## config.mk

```make
export PLATFORM = asap7
export DESIGN_NAME = cdb_arbiter
export DESIGN_NICKNAME = d
export VERILOG_FILES = /design/src/rtl/cdb_arbiter.sv
export SDC_FILE = /design/constraint.sdc
export NUM_CORES = 1
export LEC_CHECK = 0
export BUFFER_PORTS_ARGS = -buffer_cell BUFx4_ASAP7_75t_R
export CAP_MARGIN = 20
export CORE_MARGIN = 0.5
export CORE_UTILIZATION = 59
export CORNER = BC
export CTS_BUF_LIST = BUFx4_ASAP7_75t_R
export CTS_CLUSTER_DIAMETER = 50
export DETAILED_ROUTE_END_ITERATION = 7
export GPL_TIMING_DRIVEN = 0
export PLACE_DENSITY_LB_ADDON = 0.12
export SLEW_MARGIN = 20
export SYNTH_ARGS = -nofsm -noshare
export SYNTH_HDL_FRONTEND = slang
export SYNTH_SLANG_ARGS = --single-unit
```

## constraint.sdc

```tcl
# times in ps, capacitances in fF
create_clock -name clk -period 470 [get_ports clk]
set_clock_uncertainty 15 [all_clocks]
set_input_delay 23.5 -clock clk [delete_from_list [all_inputs] [get_ports clk]]
set_output_delay 23.5 -clock clk [all_outputs]
set_load 10 [all_outputs]
```

## src/rtl/cdb_arbiter.sv

```systemverilog
// Common data bus arbiter: one-entry holding buffer per result producer, and a
// round-robin scheduler that grants up to CDB_PORTS buffered results per cycle onto registered slots.
module cdb_arbiter #(
    parameter int NUM_REQ   = 4,
    parameter int CDB_PORTS = 3,
    parameter int REG_SIZE  = 32,
    parameter int NUM_TAGS  = 64,
    parameter int ROB_SIZE  = 64,
    localparam int NUM_TAGS_LOG2 = $clog2(NUM_TAGS),
    localparam int ROB_SIZE_LOG2 = $clog2(ROB_SIZE)
) (
    input  logic                     clk,
    input  logic                     rst,
    input  logic                     flush,
    input  logic                     req_valid     [NUM_REQ],
    input  logic [NUM_TAGS_LOG2-1:0] req_tag       [NUM_REQ],
    input  logic [REG_SIZE-1:0]      req_data      [NUM_REQ],
    input  logic [ROB_SIZE_LOG2-1:0] req_rob_index [NUM_REQ],
    output logic                     req_ready     [NUM_REQ],
    output logic                     cdb_valid     [CDB_PORTS],
    output logic [NUM_TAGS_LOG2-1:0] cdb_tags      [CDB_PORTS],
    output logic [REG_SIZE-1:0]      cdb_data      [CDB_PORTS],
    output logic [ROB_SIZE_LOG2-1:0] cdb_rob_index [CDB_PORTS]
);

    localparam int PTR_W = (NUM_REQ > 1) ? $clog2(NUM_REQ) : 1;
    localparam int CNT_W = $clog2(CDB_PORTS + 1);

    // Handshake: a producer's result transfers in any cycle where req_valid and
    // req_ready are both high; while req_ready is low the producer holds its result.

    logic [NUM_REQ-1:0]       buf_full_q;
    logic [NUM_TAGS_LOG2-1:0] buf_tag_q  [NUM_REQ];
    logic [REG_SIZE-1:0]      buf_data_q [NUM_REQ];
    logic [ROB_SIZE_LOG2-1:0] buf_rob_q  [NUM_REQ];
    logic [PTR_W-1:0]         rr_ptr_q;
    logic [PTR_W-1:0]         rr_ptr_d;

    logic                     cdb_valid_q [CDB_PORTS];
    logic [NUM_TAGS_LOG2-1:0] cdb_tag_q   [CDB_PORTS];
    logic [REG_SIZE-1:0]      cdb_data_q  [CDB_PORTS];
    logic [ROB_SIZE_LOG2-1:0] cdb_rob_q   [CDB_PORTS];

    logic [NUM_REQ-1:0]   granted;
    logic [NUM_REQ-1:0]   accept;
    logic [CDB_PORTS-1:0] slot_vld;
    logic [PTR_W-1:0]     slot_src [CDB_PORTS];
    logic [PTR_W-1:0]     last_idx;
    logic [CNT_W-1:0]     n_grant;

    function automatic logic [PTR_W-1:0] wrap_idx(input logic [PTR_W-1:0] base, input int off);
        int s;
        s = int'(base) + off;
        if (s >= NUM_REQ) s = s - NUM_REQ;
        return PTR_W'(s);
    endfunction

    // Circular scan from rr_ptr; the k-th full buffer found owns slot k.
    always_comb begin
        granted  = '0;
        slot_vld = '0;
        last_idx = rr_ptr_q;
        n_grant  = '0;
        for (int k = 0; k < CDB_PORTS; k++) slot_src[k] = '0;
        for (int o = 0; o < NUM_REQ; o++) begin
            if (buf_full_q[wrap_idx(rr_ptr_q, o)] && (n_grant < CNT_W'(CDB_PORTS))) begin
                granted[wrap_idx(rr_ptr_q, o)] = 1'b1;
                slot_vld[n_grant]              = 1'b1;
                slot_src[n_grant]              = wrap_idx(rr_ptr_q, o);
                last_idx                       = wrap_idx(rr_ptr_q, o);
                n_grant                        = n_grant + CNT_W'(1);
            end
        end
    end

    always_comb begin
        rr_ptr_d = rr_ptr_q;
        if (|granted) begin
            rr_ptr_d = (last_idx == PTR_W'(NUM_REQ - 1)) ? '0 : last_idx + PTR_W'(1);
        end
    end

    always_comb begin
        for (int i = 0; i < NUM_REQ; i++) begin
            req_ready[i] = rst & ~flush & (~buf_full_q[i] | granted[i]);
            accept[i]    = req_valid[i] & req_ready[i];
        end
    end

    always_ff @(posedge clk or negedge rst) begin
        if (!rst) begin
            rr_ptr_q   <= '0;
            buf_full_q <= '0;
            for (int i = 0; i < NUM_REQ; i++) begin
                buf_tag_q[i]  <= '0;
                buf_data_q[i] <= '0;
                buf_rob_q[i]  <= '0;
            end
            for (int k = 0; k < CDB_PORTS; k++) begin
                cdb_valid_q[k] <= 1'b0;
                cdb_tag_q[k]   <= '0;
                cdb_data_q[k]  <= '0;
                cdb_rob_q[k]   <= '0;
            end
        end else if (flush) begin
            rr_ptr_q   <= '0;
            buf_full_q <= '0;
            for (int k = 0; k < CDB_PORTS; k++) begin
                cdb_valid_q[k] <= 1'b0;
                cdb_tag_q[k]   <= '0;
                cdb_data_q[k]  <= '0;
                cdb_rob_q[k]   <= '0;
            end
        end else begin
            rr_ptr_q <= rr_ptr_d;
            // A new result wins over draining, so a granted buffer can refill in the same cycle.
            for (int i = 0; i < NUM_REQ; i++) begin
                if (accept[i]) begin
                    buf_full_q[i] <= 1'b1;
                    buf_tag_q[i]  <= req_tag[i];
                    buf_data_q[i] <= req_data[i];
                    buf_rob_q[i]  <= req_rob_index[i];
                end else if (granted[i]) begin
                    buf_full_q[i] <= 1'b0;
                end
            end
            for (int k = 0; k < CDB_PORTS; k++) begin
                cdb_valid_q[k] <= slot_vld[k];
                cdb_tag_q[k]   <= slot_vld[k] ? buf_tag_q[slot_src[k]]  : '0;
                cdb_data_q[k]  <= slot_vld[k] ? buf_data_q[slot_src[k]] : '0;
                cdb_rob_q[k]   <= slot_vld[k] ? buf_rob_q[slot_src[k]]  : '0;
            end
        end
    end

    always_comb begin
        for (int k = 0; k < CDB_PORTS; k++) begin
            cdb_valid[k]     = cdb_valid_q[k];
            cdb_tags[k]      = cdb_tag_q[k];
            cdb_data[k]      = cdb_data_q[k];
            cdb_rob_index[k] = cdb_rob_q[k];
        end
    end

endmodule

```

==> results of run 1 <==
[cell usage in the layout (no fill, tap or decap), types with 2 or more instances in the layout]
cell and instances:
NAND2x1 276, OR3x1 47, AO32x1 6, OA21x2 125, DFFASRHQNx1 317, INVx2 19
OAI21x1 6, AOI221x1 2, AND2x2 9, AO221x1 2, AND4x1 24, BUFx16f 5
TIEHIx1 317, AND2x4 2, INVx1 279, OR2x2 3, AOI21x1 5, BUFx6f 2
AO21x1 208, AND3x1 5, BUFx4 394, OA211x2 231, BUFx3 29, BUFx2 1022
NOR2x1 184
[layout make-up]
cell class | instances | area, um2
sequential | 317 | 120
multi-input combinational | 1144 | 111
timing repair buffer | 1232 | 100
fill | 1441 | 42.7
tie | 317 | 13.9
inverter | 280 | 12.3
buffer | 147 | 11.3
clock buffer | 74 | 7.55
tap | 152 | 4.43
clock inverter | 18 | 1.05
[metal layers]
layer / share of wire [%] / track usage [%]
M7: 0.22 / 0.106
M6: 0.61 / 0.146
M3: 49 / 46.8
M4: 20 / 8.93
M2: 22 / 47.1
M5: 8.9 / 9.44
[power by group]
part / switching, mW / leakage, nW / total (mW) / internal [mW]
sequential: 0.173 / 34.6 / 1.13 / 0.960
combinational: 0.861 / 163 / 1.63 / 0.765
clock: 0.416 / 6.22 / 0.798 / 0.382
total: 1.45 / 204 / 3.56 / 2.11
[stage by stage]
| stage | power (mW) | instance area (um2) | cells | setup WS [ps] |
|---|---|---|---|---|
| final | 3.56 | 382 | 3681 | 21.9 |
| after global routing | 3.60 | 382 | 3681 | 23.2 |
| after CTS | 3.36 | 355 | 3328 | 46.0 |
| after detailed placement | 2.44 | 306 | 2681 | 51.6 |
| after global placement | 2.43 | 305 | 2678 | 1.79 |
| after floorplan | 2.11 | 268 | 2205 | 98.4 |
[what timing repair did]
action,in CTS,in global routing
endpoints found under the setup margin,0,0
setup buffers,0,0
endpoints found under the hold margin,412,197
hold buffers,555,351
[critical path, cell delays in order (launching register included)]
cell and delay (ps):
DFFASRHQNx1 59, BUFx2 34, NAND2x1 16, OA211x2 30, AO21x1 19, INVx1 12, FAx1 65, NOR2x1 29
AOI21x1 25, BUFx2 35, BUFx2 34, OA211x2 28, OA21x2 17
[flip-flops by register name, indices dropped and copies added, names as in the netlist]
| signal | count |
|---|---|
| cdb_valid | 3 |
| cdb_rob_index | 18 |
| buf_data_q | 128 |
| rr_ptr_q | 2 |
| cdb_tags | 18 |
| buf_full_q | 4 |
| buf_tag_q | 24 |
| buf_rob_q | 24 |
| cdb_data | 96 |
[how the worst min path moves through the flow]
stage,startpoint,end,slack (ps),cells past startpoint
5_1_grt,req_data[86],buf_data_q[86],4,8
3_5_place_dp,rst,buf_data_q[49],16,1
3_3_place_gp,req_data[80],buf_data_q[80],29,2
2_1_floorplan,rst,buf_data_q[0],-8,0
4_1_cts,req_valid[2],buf_full_q[1],-18,5
6_report,req_data[86],buf_data_q[86],5,8
[cells by family (layout without fill, tap and decap cells)]
| family | count (synthesis) | in the layout | share of synthesized area (%) |
|---|---|---|---|
| AO/OA/AOI/OAI | 588 | 588 | 24.0 |
| AND/OR/NAND/NOR | 552 | 552 | 19.2 |
| buffers and inverters | 427 | 1751 | 9.26 |
| flip-flops | 317 | 317 | 47.3 |
| adder cells (fa/ha/maj) | 2 | 2 | 0.132 |
| XOR/XNOR | 2 | 2 | 0.132 |
| other | 1 | 317 | 0.0172 |
==> run_results.csv, run 1 <==
group,metric,value,unit
logic_synthesis,yosys-top-cells-area,"DFFASRHQNx1 (47%), OA211x2 (11%), NAND2x1 (9.5%)",
critical_path,cp-startpoint,"buf_full_q[0]",
timing,fin_setup_tns,0,ps
timing,report.final.setup_viol,0,
die,fp.dieArea,474,um2
die,die_y,21.8,um
routing,drc_errors,0,
routing,wl_m3,5.24,mm
min_path,worstHoldPathType,"primary input to flop",
logic_synthesis,synth_sequential_area_ratio,47.3,%
routing,routed_wl,10.8,mm
run,drv_cap,0,
grt,grt.overflow.total,0,
critical_path,reg2reg_to,"cdb_rob_index[4]",
place,hpwlAfterDp,5.78,mm
timing,holdWs,5.01,ps
logic_synthesis,syn-cell-area,254,um2
logic_synthesis,avgSynthCellArea,0.135,um2
clocking,ctsHtreeMaxLevel,2,
logic_synthesis,synth_top_area_share,47.3,%
critical_path,critPathCaptureType,"flop",
critical_path,cp_max_fo,10,
layout,final_util,89.9,%
die,core_area,424,um2
die,ioPinCount,322,
logic_synthesis,ys_types,32,
clocking,cts.repair.resized,0,
clocking,clock_latency,81,ps
timing,finalMaxSlewViolations,0,
routing,drt_iter0_markers,1048,
timing,period_share,95.3,%
power,leakage,204,nW
timing,layout_min_cycle_time,448,ps
logic_synthesis,synthTopCellsByCount,"DFFASRHQNx1 (317), INVx1 (279), NAND2x1 (276), OA211x2 (231), AO21x1 (208)",
power,ir_worst_vdd,4230,uV
layout,drive_above_1_share,52.3,%
clocking,cts_tree,"done",
place,gp_congestion,0.654,
routing,viasPerCell,7.71,
die,rows,76,
layout,insertedDiodeCount,0,
critical_path,rrSetupSlack,22,ps
logic_synthesis,synthArstFlopShare,100,%
logic_synthesis,yosys_register_bits,317,
critical_path,cp.required,517,ps
grt,grt_pass1_vias,23300,
critical_path,r2r_start,"buf_full_q[0]",
logic_synthesis,postSynthCellCount,1889,
clocking,root_buffer,"BUFx4",
critical_path,path_class,"flop to flop",
routing,vias,28400,
grt,grt_pass1_wl,13.2,mm
grt,grt_max_degree,93,
grt,track_usage,22.8,%
status,status,"completed",
critical_path,cp.arrival,495,ps
logic_synthesis,yosysMostFrequentCell,"DFFASRHQNx1",
routing,wl_per_cell,2.93,um
logic_synthesis,yosysWarnings,1,
critical_path,critPathLaunchType,"flop",
timing,rsz0062_at_grt,"no",
routing,postRouteAntennaNets,0,
place,portBuffers,321,
layout,area_growth_syn_to_layout,50.1,%
timing,slew_headroom,18.2,%
logic_synthesis,synth_area_leader_cell,"DFFASRHQNx1",
power,power_density,9320,mW/mm2
layout,final_nets,3675,
critical_path,rr_worst_depth,12,
die,die_w,21.8,um
critical_path,worstSetupEndpoint,"cdb_rob_index[4]",
timing,tightest_slew,262,ps
clocking,cts_sinks,317,
die,start_util,59.9,%
clocking,clk_pin_slew,16,ps
timing,clock.fmax,2230,MHz
routing,drt_pass1_iterations,5,
timing,hold_viol,0,
routing,wl_m4,2.18,mm
clocking,cts_buffers,52,
logic_synthesis,ys.flop_type,"DFFASRHQNx1",
routing,drt-m2-wl,2.33,mm
clocking,clock_path_buffers,3,
Power figures use the tool's default switching activity.
==> inputs of run 2 (changes only) <==
--- a/config.mk
+++ b/config.mk
@@ -14,7 +14,7 @@
 export CTS_CLUSTER_DIAMETER = 50
 export DETAILED_ROUTE_END_ITERATION = 7
 export GPL_TIMING_DRIVEN = 0
-export PLACE_DENSITY_LB_ADDON = 0.12
+export PLACE_DENSITY = 0.84
 export SLEW_MARGIN = 20
 export SYNTH_ARGS = -nofsm -noshare
 export SYNTH_HDL_FRONTEND = slang
==> run_results.csv, run 2 (synthesis results as in run 1) <==
group,metric,value,unit
grt,track_usage,22.3,%
die,fp.dieArea,474,um2
place,gp_congestion,0.657,
clocking,clock_path_buffers,3,
layout,drive_above_1_share,52.2,%
critical_path,critPathLaunchType,"flop",
timing,period_share,92.5,%
place,dp.cells,2681,
grt,grt.overflow.total,0,
layout,final_cell_mix,"BUFx2 (1023), BUFx4 (395), DFFASRHQNx1 (317), TIEHIx1 (317), INVx1 (279)",
timing,layout_min_cycle_time,435,ps
grt,gr-usage-m4,10.0,%
min_path,worstHoldPathType,"primary input to flop",
layout,final_nets,3677,
critical_path,slowest_stage,"FAx1",
die,core_area,424,um2
die,die_y,21.8,um
timing,fin_setup_tns,0,ps
clocking,ctsHtreeMaxLevel,2,
grt,grt_pass1_vias,23400,
critical_path,cp_max_fo,10,
critical_path,cpPeakStageDelay,64,ps
routing,vias,28500,
clocking,cts_buffers,53,
run,drv_cap,0,
timing,rsz0062_at_grt,"no",
routing,postRouteAntennaNets,0,
timing,hold_viol,0,
layout,area_growth_syn_to_layout,50.0,%
grt,grt_max_degree,97,
critical_path,critPathCaptureType,"flop",
timing,clock.fmax,2300,MHz
clocking,cts_sinks,317,
grt,top_usage_layer,"M3",
routing,drc_errors,0,
clocking,postCtsSetupBuffers,0,
place,hpwlAfterDp,5.76,mm
timing,tightest_slew,281,ps
power,leakage,204,nW
die,ioPinCount,322,
layout,regMostFlops,"buf_data_q",
layout,largest_reg_flops,128,
grt,grt_util_m2,45.1,%
die,die_w,21.8,um
die,rows,76,
layout,final_cells,3676,
grt,grtUsagem3,46.5,%
routing,drt_iter0_markers,890,
min_path,hold_end,"buf_data_q[39]",
critical_path,rr_worst_depth,12,
place,portBuffers,321,
critical_path,cp.arrival,492,ps
timing,report.final.setup_viol,0,
routing,wl_per_cell,2.96,um
routing,drt_pass1_iterations,5,
routing,viasPerCell,7.76,
clocking,clock_latency,80,ps
status,status,"completed",
min_path,hold_path.startpoint,"req_data[39]",
critical_path,cp.required,527,ps
clocking,root_buffer,"BUFx4",
timing,slew_headroom,12.1,%
critical_path,r2r_start,"buf_full_q[0]",
critical_path,crit_chain,"BUFx2 -> NAND2x1 -> OA211x2 -> AO21x1 -> INVx1 -> FAx1 -> AND4x1 -> AOI221x1 -> BUFx3 -> BUFx3 -> OA211x2 -> OA21x2",
clocking,clk_pin_slew,18,ps
clocking,cts_tree,"done",
critical_path,rrSetupSlack,35,ps
power,ir_worst_vdd,4320,uV
die,start_util,59.9,%
power,power_density,9340,mW/mm2
grt,grt_pass1_wl,12.9,mm
timing,finalMaxSlewViolations,0,
layout,final_common_cell,"BUFx2",
routing,routed_wl,10.9,mm
min_path,hold_depth,7,
layout,insertedDiodeCount,0,
critical_path,path_class,"flop to flop",
critical_path,reg2reg_to,"cdb_data[52]",
[run 2: area by class of cell]
| type | count | area, um2 |
|---|---|---|
| Tap cell | 152 | 4.43 |
| Tie cell | 317 | 13.9 |
| Timing Repair Buffer | 1233 | 101 |
| Sequential cell | 317 | 120 |
| Clock buffer | 75 | 7.65 |
| Buffer | 147 | 11.3 |
| Clock inverter | 11 | 0.656 |
| Fill cell | 1426 | 43.0 |
| Multi-Input combinational cell | 1144 | 111 |
| Inverter | 280 | 12.3 |
[run 2: metal layers]
layer  vias to the layer above  routed length [um]  share of wire (%)
M1                        9101                   -                  -
M2                       13800                2270                 21
M3                        4499                5280                 48
M4                        1083                2250                 21
M5                          47                1030                9.4
M6                          12                  41               0.38
M7                           -                  24               0.22
[run 2: worst max path at each step]
stage	end	slack [ps]	cells after the start	from
floorplan	cdb_data[55]	98	12	buf_full_q[0]
global placement	buf_data_q[24]	10	7	rst
CTS	cdb_data[49]	53	12	buf_full_q[0]
detailed placement	cdb_data[52]	59	12	buf_full_q[0]
global route	cdb_data[49]	35	12	buf_full_q[0]
finish	cdb_data[52]	35	12	buf_full_q[0]
[run 2: timing repair]
action | in CTS | in global routing
endpoints found under the hold margin | 505 | 215
setup endpoints to repair | 0 | 0
hold buffers | 555 | 352
resized for setup | 0 | 0
[run 2: stage by stage]
stage          hold slack (ps)  cell area [um2]  total power [mW]  utilization, %  setup WS (ps)
3_3_place_gp              28.8              305              2.42            71.9           10.2
6_report                  5.37              381              3.56            89.9           35.4
4_1_cts                  -18.5              355              3.34            83.7           53.3
3_5_place_dp              14.5              306              2.44            72.2           59.2
2_1_floorplan            -8.40              268              2.11               -           98.4
5_1_grt                   4.47              381              3.59            89.9           35.3
[run 2: worst max-delay path, delay by kind of cell (launching register included)]
kind,cells,cell delay [ps]
AOI/OAI and AO/OA,5,124
adders and majority gates,1,64
buffers and inverters,4,106
DFF,1,56
and+or+nand+nor,2,51
[run 2: where the power goes]
part	switching (mW)	total [mW]	internal (mW)
registers	0.177	1.14	0.960
logic	0.862	1.63	0.765
clock network	0.414	0.797	0.383
total	1.45	3.56	2.11
==> inputs of run 3 (changes only) <==
--- a/config.mk
+++ b/config.mk
@@ -8,13 +8,13 @@
 export BUFFER_PORTS_ARGS = -buffer_cell BUFx4_ASAP7_75t_R
 export CAP_MARGIN = 20
 export CORE_MARGIN = 0.5
-export CORE_UTILIZATION = 59
+export CORE_UTILIZATION = 55
 export CORNER = BC
 export CTS_BUF_LIST = BUFx4_ASAP7_75t_R
 export CTS_CLUSTER_DIAMETER = 50
 export DETAILED_ROUTE_END_ITERATION = 7
 export GPL_TIMING_DRIVEN = 0
-export PLACE_DENSITY = 0.84
+export PLACE_DENSITY = 0.79
 export SLEW_MARGIN = 20
 export SYNTH_ARGS = -nofsm -noshare
 export SYNTH_HDL_FRONTEND = slang
==> run_results.csv, run 3 (synthesis results as in run 1) <==
group,metric,value,unit
power,seq_power_share,32.0,%
clocking,cts_tree,"done",
routing,drt_iter0_markers,817,
place,dp.cells,2687,
grt,grt.overflow.total,0,
die,core_area,457,um2
power,power.switching,1.42,mW
grt,grt_pass1_vias,22400,
critical_path,cp.required,518,ps
timing,slew_headroom,16.2,%
routing,drt_pass1_iterations,5,
critical_path,critPathBufInv,4,
clocking,clock_latency,80,ps
timing,period_share,95.7,%
timing,clock.fmax,2220,MHz
place,placed_area,307,um2
layout,final_cells,3687,
critical_path,cp_max_fo,10,
critical_path,rrSetupSlack,20,ps
timing,report.final.setup_viol,0,
critical_path,cpPeakStageDelay,67,ps
critical_path,critPathLaunchType,"flop",
clocking,ctsHoldBuffers,557,
timing,rsz0062_at_grt,"no",
layout,final_area,382,um2
min_path,hold_path.startpoint,"req_rob_index[12]",
clocking,cts.repair.resized,0,
timing,layout_min_cycle_time,450,ps
die,fp.dieArea,506,um2
clocking,ctsHtreeMaxLevel,2,
run,drv_cap,0,
critical_path,crit_chain,"BUFx2 -> NAND2x1 -> OA211x2 -> AO21x1 -> INVx1 -> FAx1 -> NOR2x1 -> AOI21x1 -> BUFx2 -> BUFx2 -> OA211x2 -> OA21x2",
critical_path,slowest_stage,"FAx1",
power,ir_worst_vdd,5260,uV
clocking,postCtsSetupBuffers,0,
min_path,worstHoldPathType,"primary input to flop",
clocking,cts_buffers,53,
grt,grt_max_degree,95,
grt,track_usage,21.1,%
layout,insertedDiodeCount,0,
die,die_w,22.5,um
routing,postRouteAntennaNets,0,
power,leakage,204,nW
place,hpwlAfterDp,6.04,mm
layout,final_cell_mix,"BUFx2 (1020), BUFx4 (396), DFFASRHQNx1 (317), TIEHIx1 (317), INVx1 (279)",
min_path,hold_end,"buf_rob_q[12]",
critical_path,reg2reg_to,"cdb_data[24]",
clocking,clk_pin_slew,15,ps
clocking,root_buffer,"BUFx4",
critical_path,r2r_start,"buf_full_q[0]",
routing,vias,27200,
power,comb_power_share,45.3,%
routing,drc_errors,0,
critical_path,critPathCaptureType,"flop",
timing,finalMaxSlewViolations,0,
layout,largest_reg_flops,128,
critical_path,path_class,"flop to flop",
grt,grt_pass1_wl,12.9,mm
routing,viasPerCell,7.39,
clocking,cts_sinks,317,
power,internal_power,2.12,mW
die,ioPinCount,322,
place,portBuffers,321,
power,p_sw_share,40.2,%
clocking,clock_path_buffers,3,
layout,regMostFlops,"buf_data_q",
timing,tightest_slew,268,ps
status,status,"completed",
layout,final_common_cell,"BUFx2",
layout,final_nets,3674,
critical_path,cp.depth,12,
power,power.share.clock,22.7,%
layout,drive_above_1_share,52.3,%
routing,wl_per_cell,2.77,um
die,rows,79,
die,die_y,22.5,um
layout,area_growth_syn_to_layout,50.2,%
die,start_util,55.6,%
critical_path,critPathTopFamily,"compound AO/OA/AOI/OAI gates",
critical_path,cp.arrival,498,ps
routing,routed_wl,10.2,mm
timing,hold_viol,0,
place,gp_congestion,0.635,
critical_path,crit_top_cell,"BUFx2",
power,power_density,9260,mW/mm2
min_path,hold_depth,7,
critical_path,rr_worst_depth,12,
timing,fin_setup_tns,0,ps
-- run 3: per-stage QoR --
| step | worst slack (ps) | total power [mW] | hold slack, ps | utilization (%) |
|---|---|---|---|---|
| after floorplan | 98.4 | 2.11 | -8.40 | - |
| after global placement | 15.4 | 2.43 | 28.8 | 66.8 |
| after detailed placement | 42.5 | 2.45 | 15.8 | 67.0 |
| after CTS | 37.6 | 3.38 | -19.0 | 77.8 |
| after global routing | 20.3 | 3.59 | 2.49 | 83.5 |
| final | 20.2 | 3.54 | 5.68 | 83.5 |
-- run 3: tightest hold or removal path: stages --
cell and delay (ps):
BUFx2 10, BUFx2 12, BUFx2 12, BUFx4 17
BUFx2 13, AO21x1 13, BUFx2 12
-- run 3: worst max-delay path by stage --
stage                  startpoint  slack, ps        endpoint
floorplan           buf_full_q[0]         98    cdb_data[55]
global placement              rst         15  buf_data_q[27]
detailed placement  buf_full_q[0]         43    cdb_data[24]
CTS                 buf_full_q[0]         38    cdb_data[24]
global route        buf_full_q[0]         20    cdb_data[24]
finish              buf_full_q[0]         20    cdb_data[24]
-- run 3: cell type report --
cell class / count / area (um2)
buffer: 147 / 11.3
clock buffer: 76 / 7.76
clock inverter: 18 / 1.05
fill: 1884 / 75.4
inverter: 280 / 12.3
multi-input combinational: 1144 / 111
sequential: 317 / 120
tap: 158 / 4.61
tie: 317 / 13.9
timing repair buffer: 1230 / 100
-- run 3: metal layers --
layer / routed length [um] / vias up / global-route usage [%] / part of all wire [%]
M7: 28 / - / 0.133 / 0.27
M6: 47 / 12 / 0.175 / 0.46
M5: 640 / 55 / 6.88 / 6.3
M4: 2050 / 717 / 9.63 / 20
M3: 5000 / 3705 / 42.4 / 49
M2: 2440 / 13600 / 45.1 / 24
M1: - / 9104 / - / -
-- run 3: power groups by stage --
| stage | combinational (mW) | clock [mW] | sequential (mW) |
|---|---|---|---|
| final | 1.60 | 0.803 | 1.13 |
| after global routing | 1.63 | 0.825 | 1.14 |
| after CTS | 1.48 | 0.774 | 1.12 |
| after detailed placement | 1.31 | 0 | 1.14 |
| after global placement | 1.29 | 0 | 1.14 |
| after floorplan | 0.993 | 0 | 1.11 |
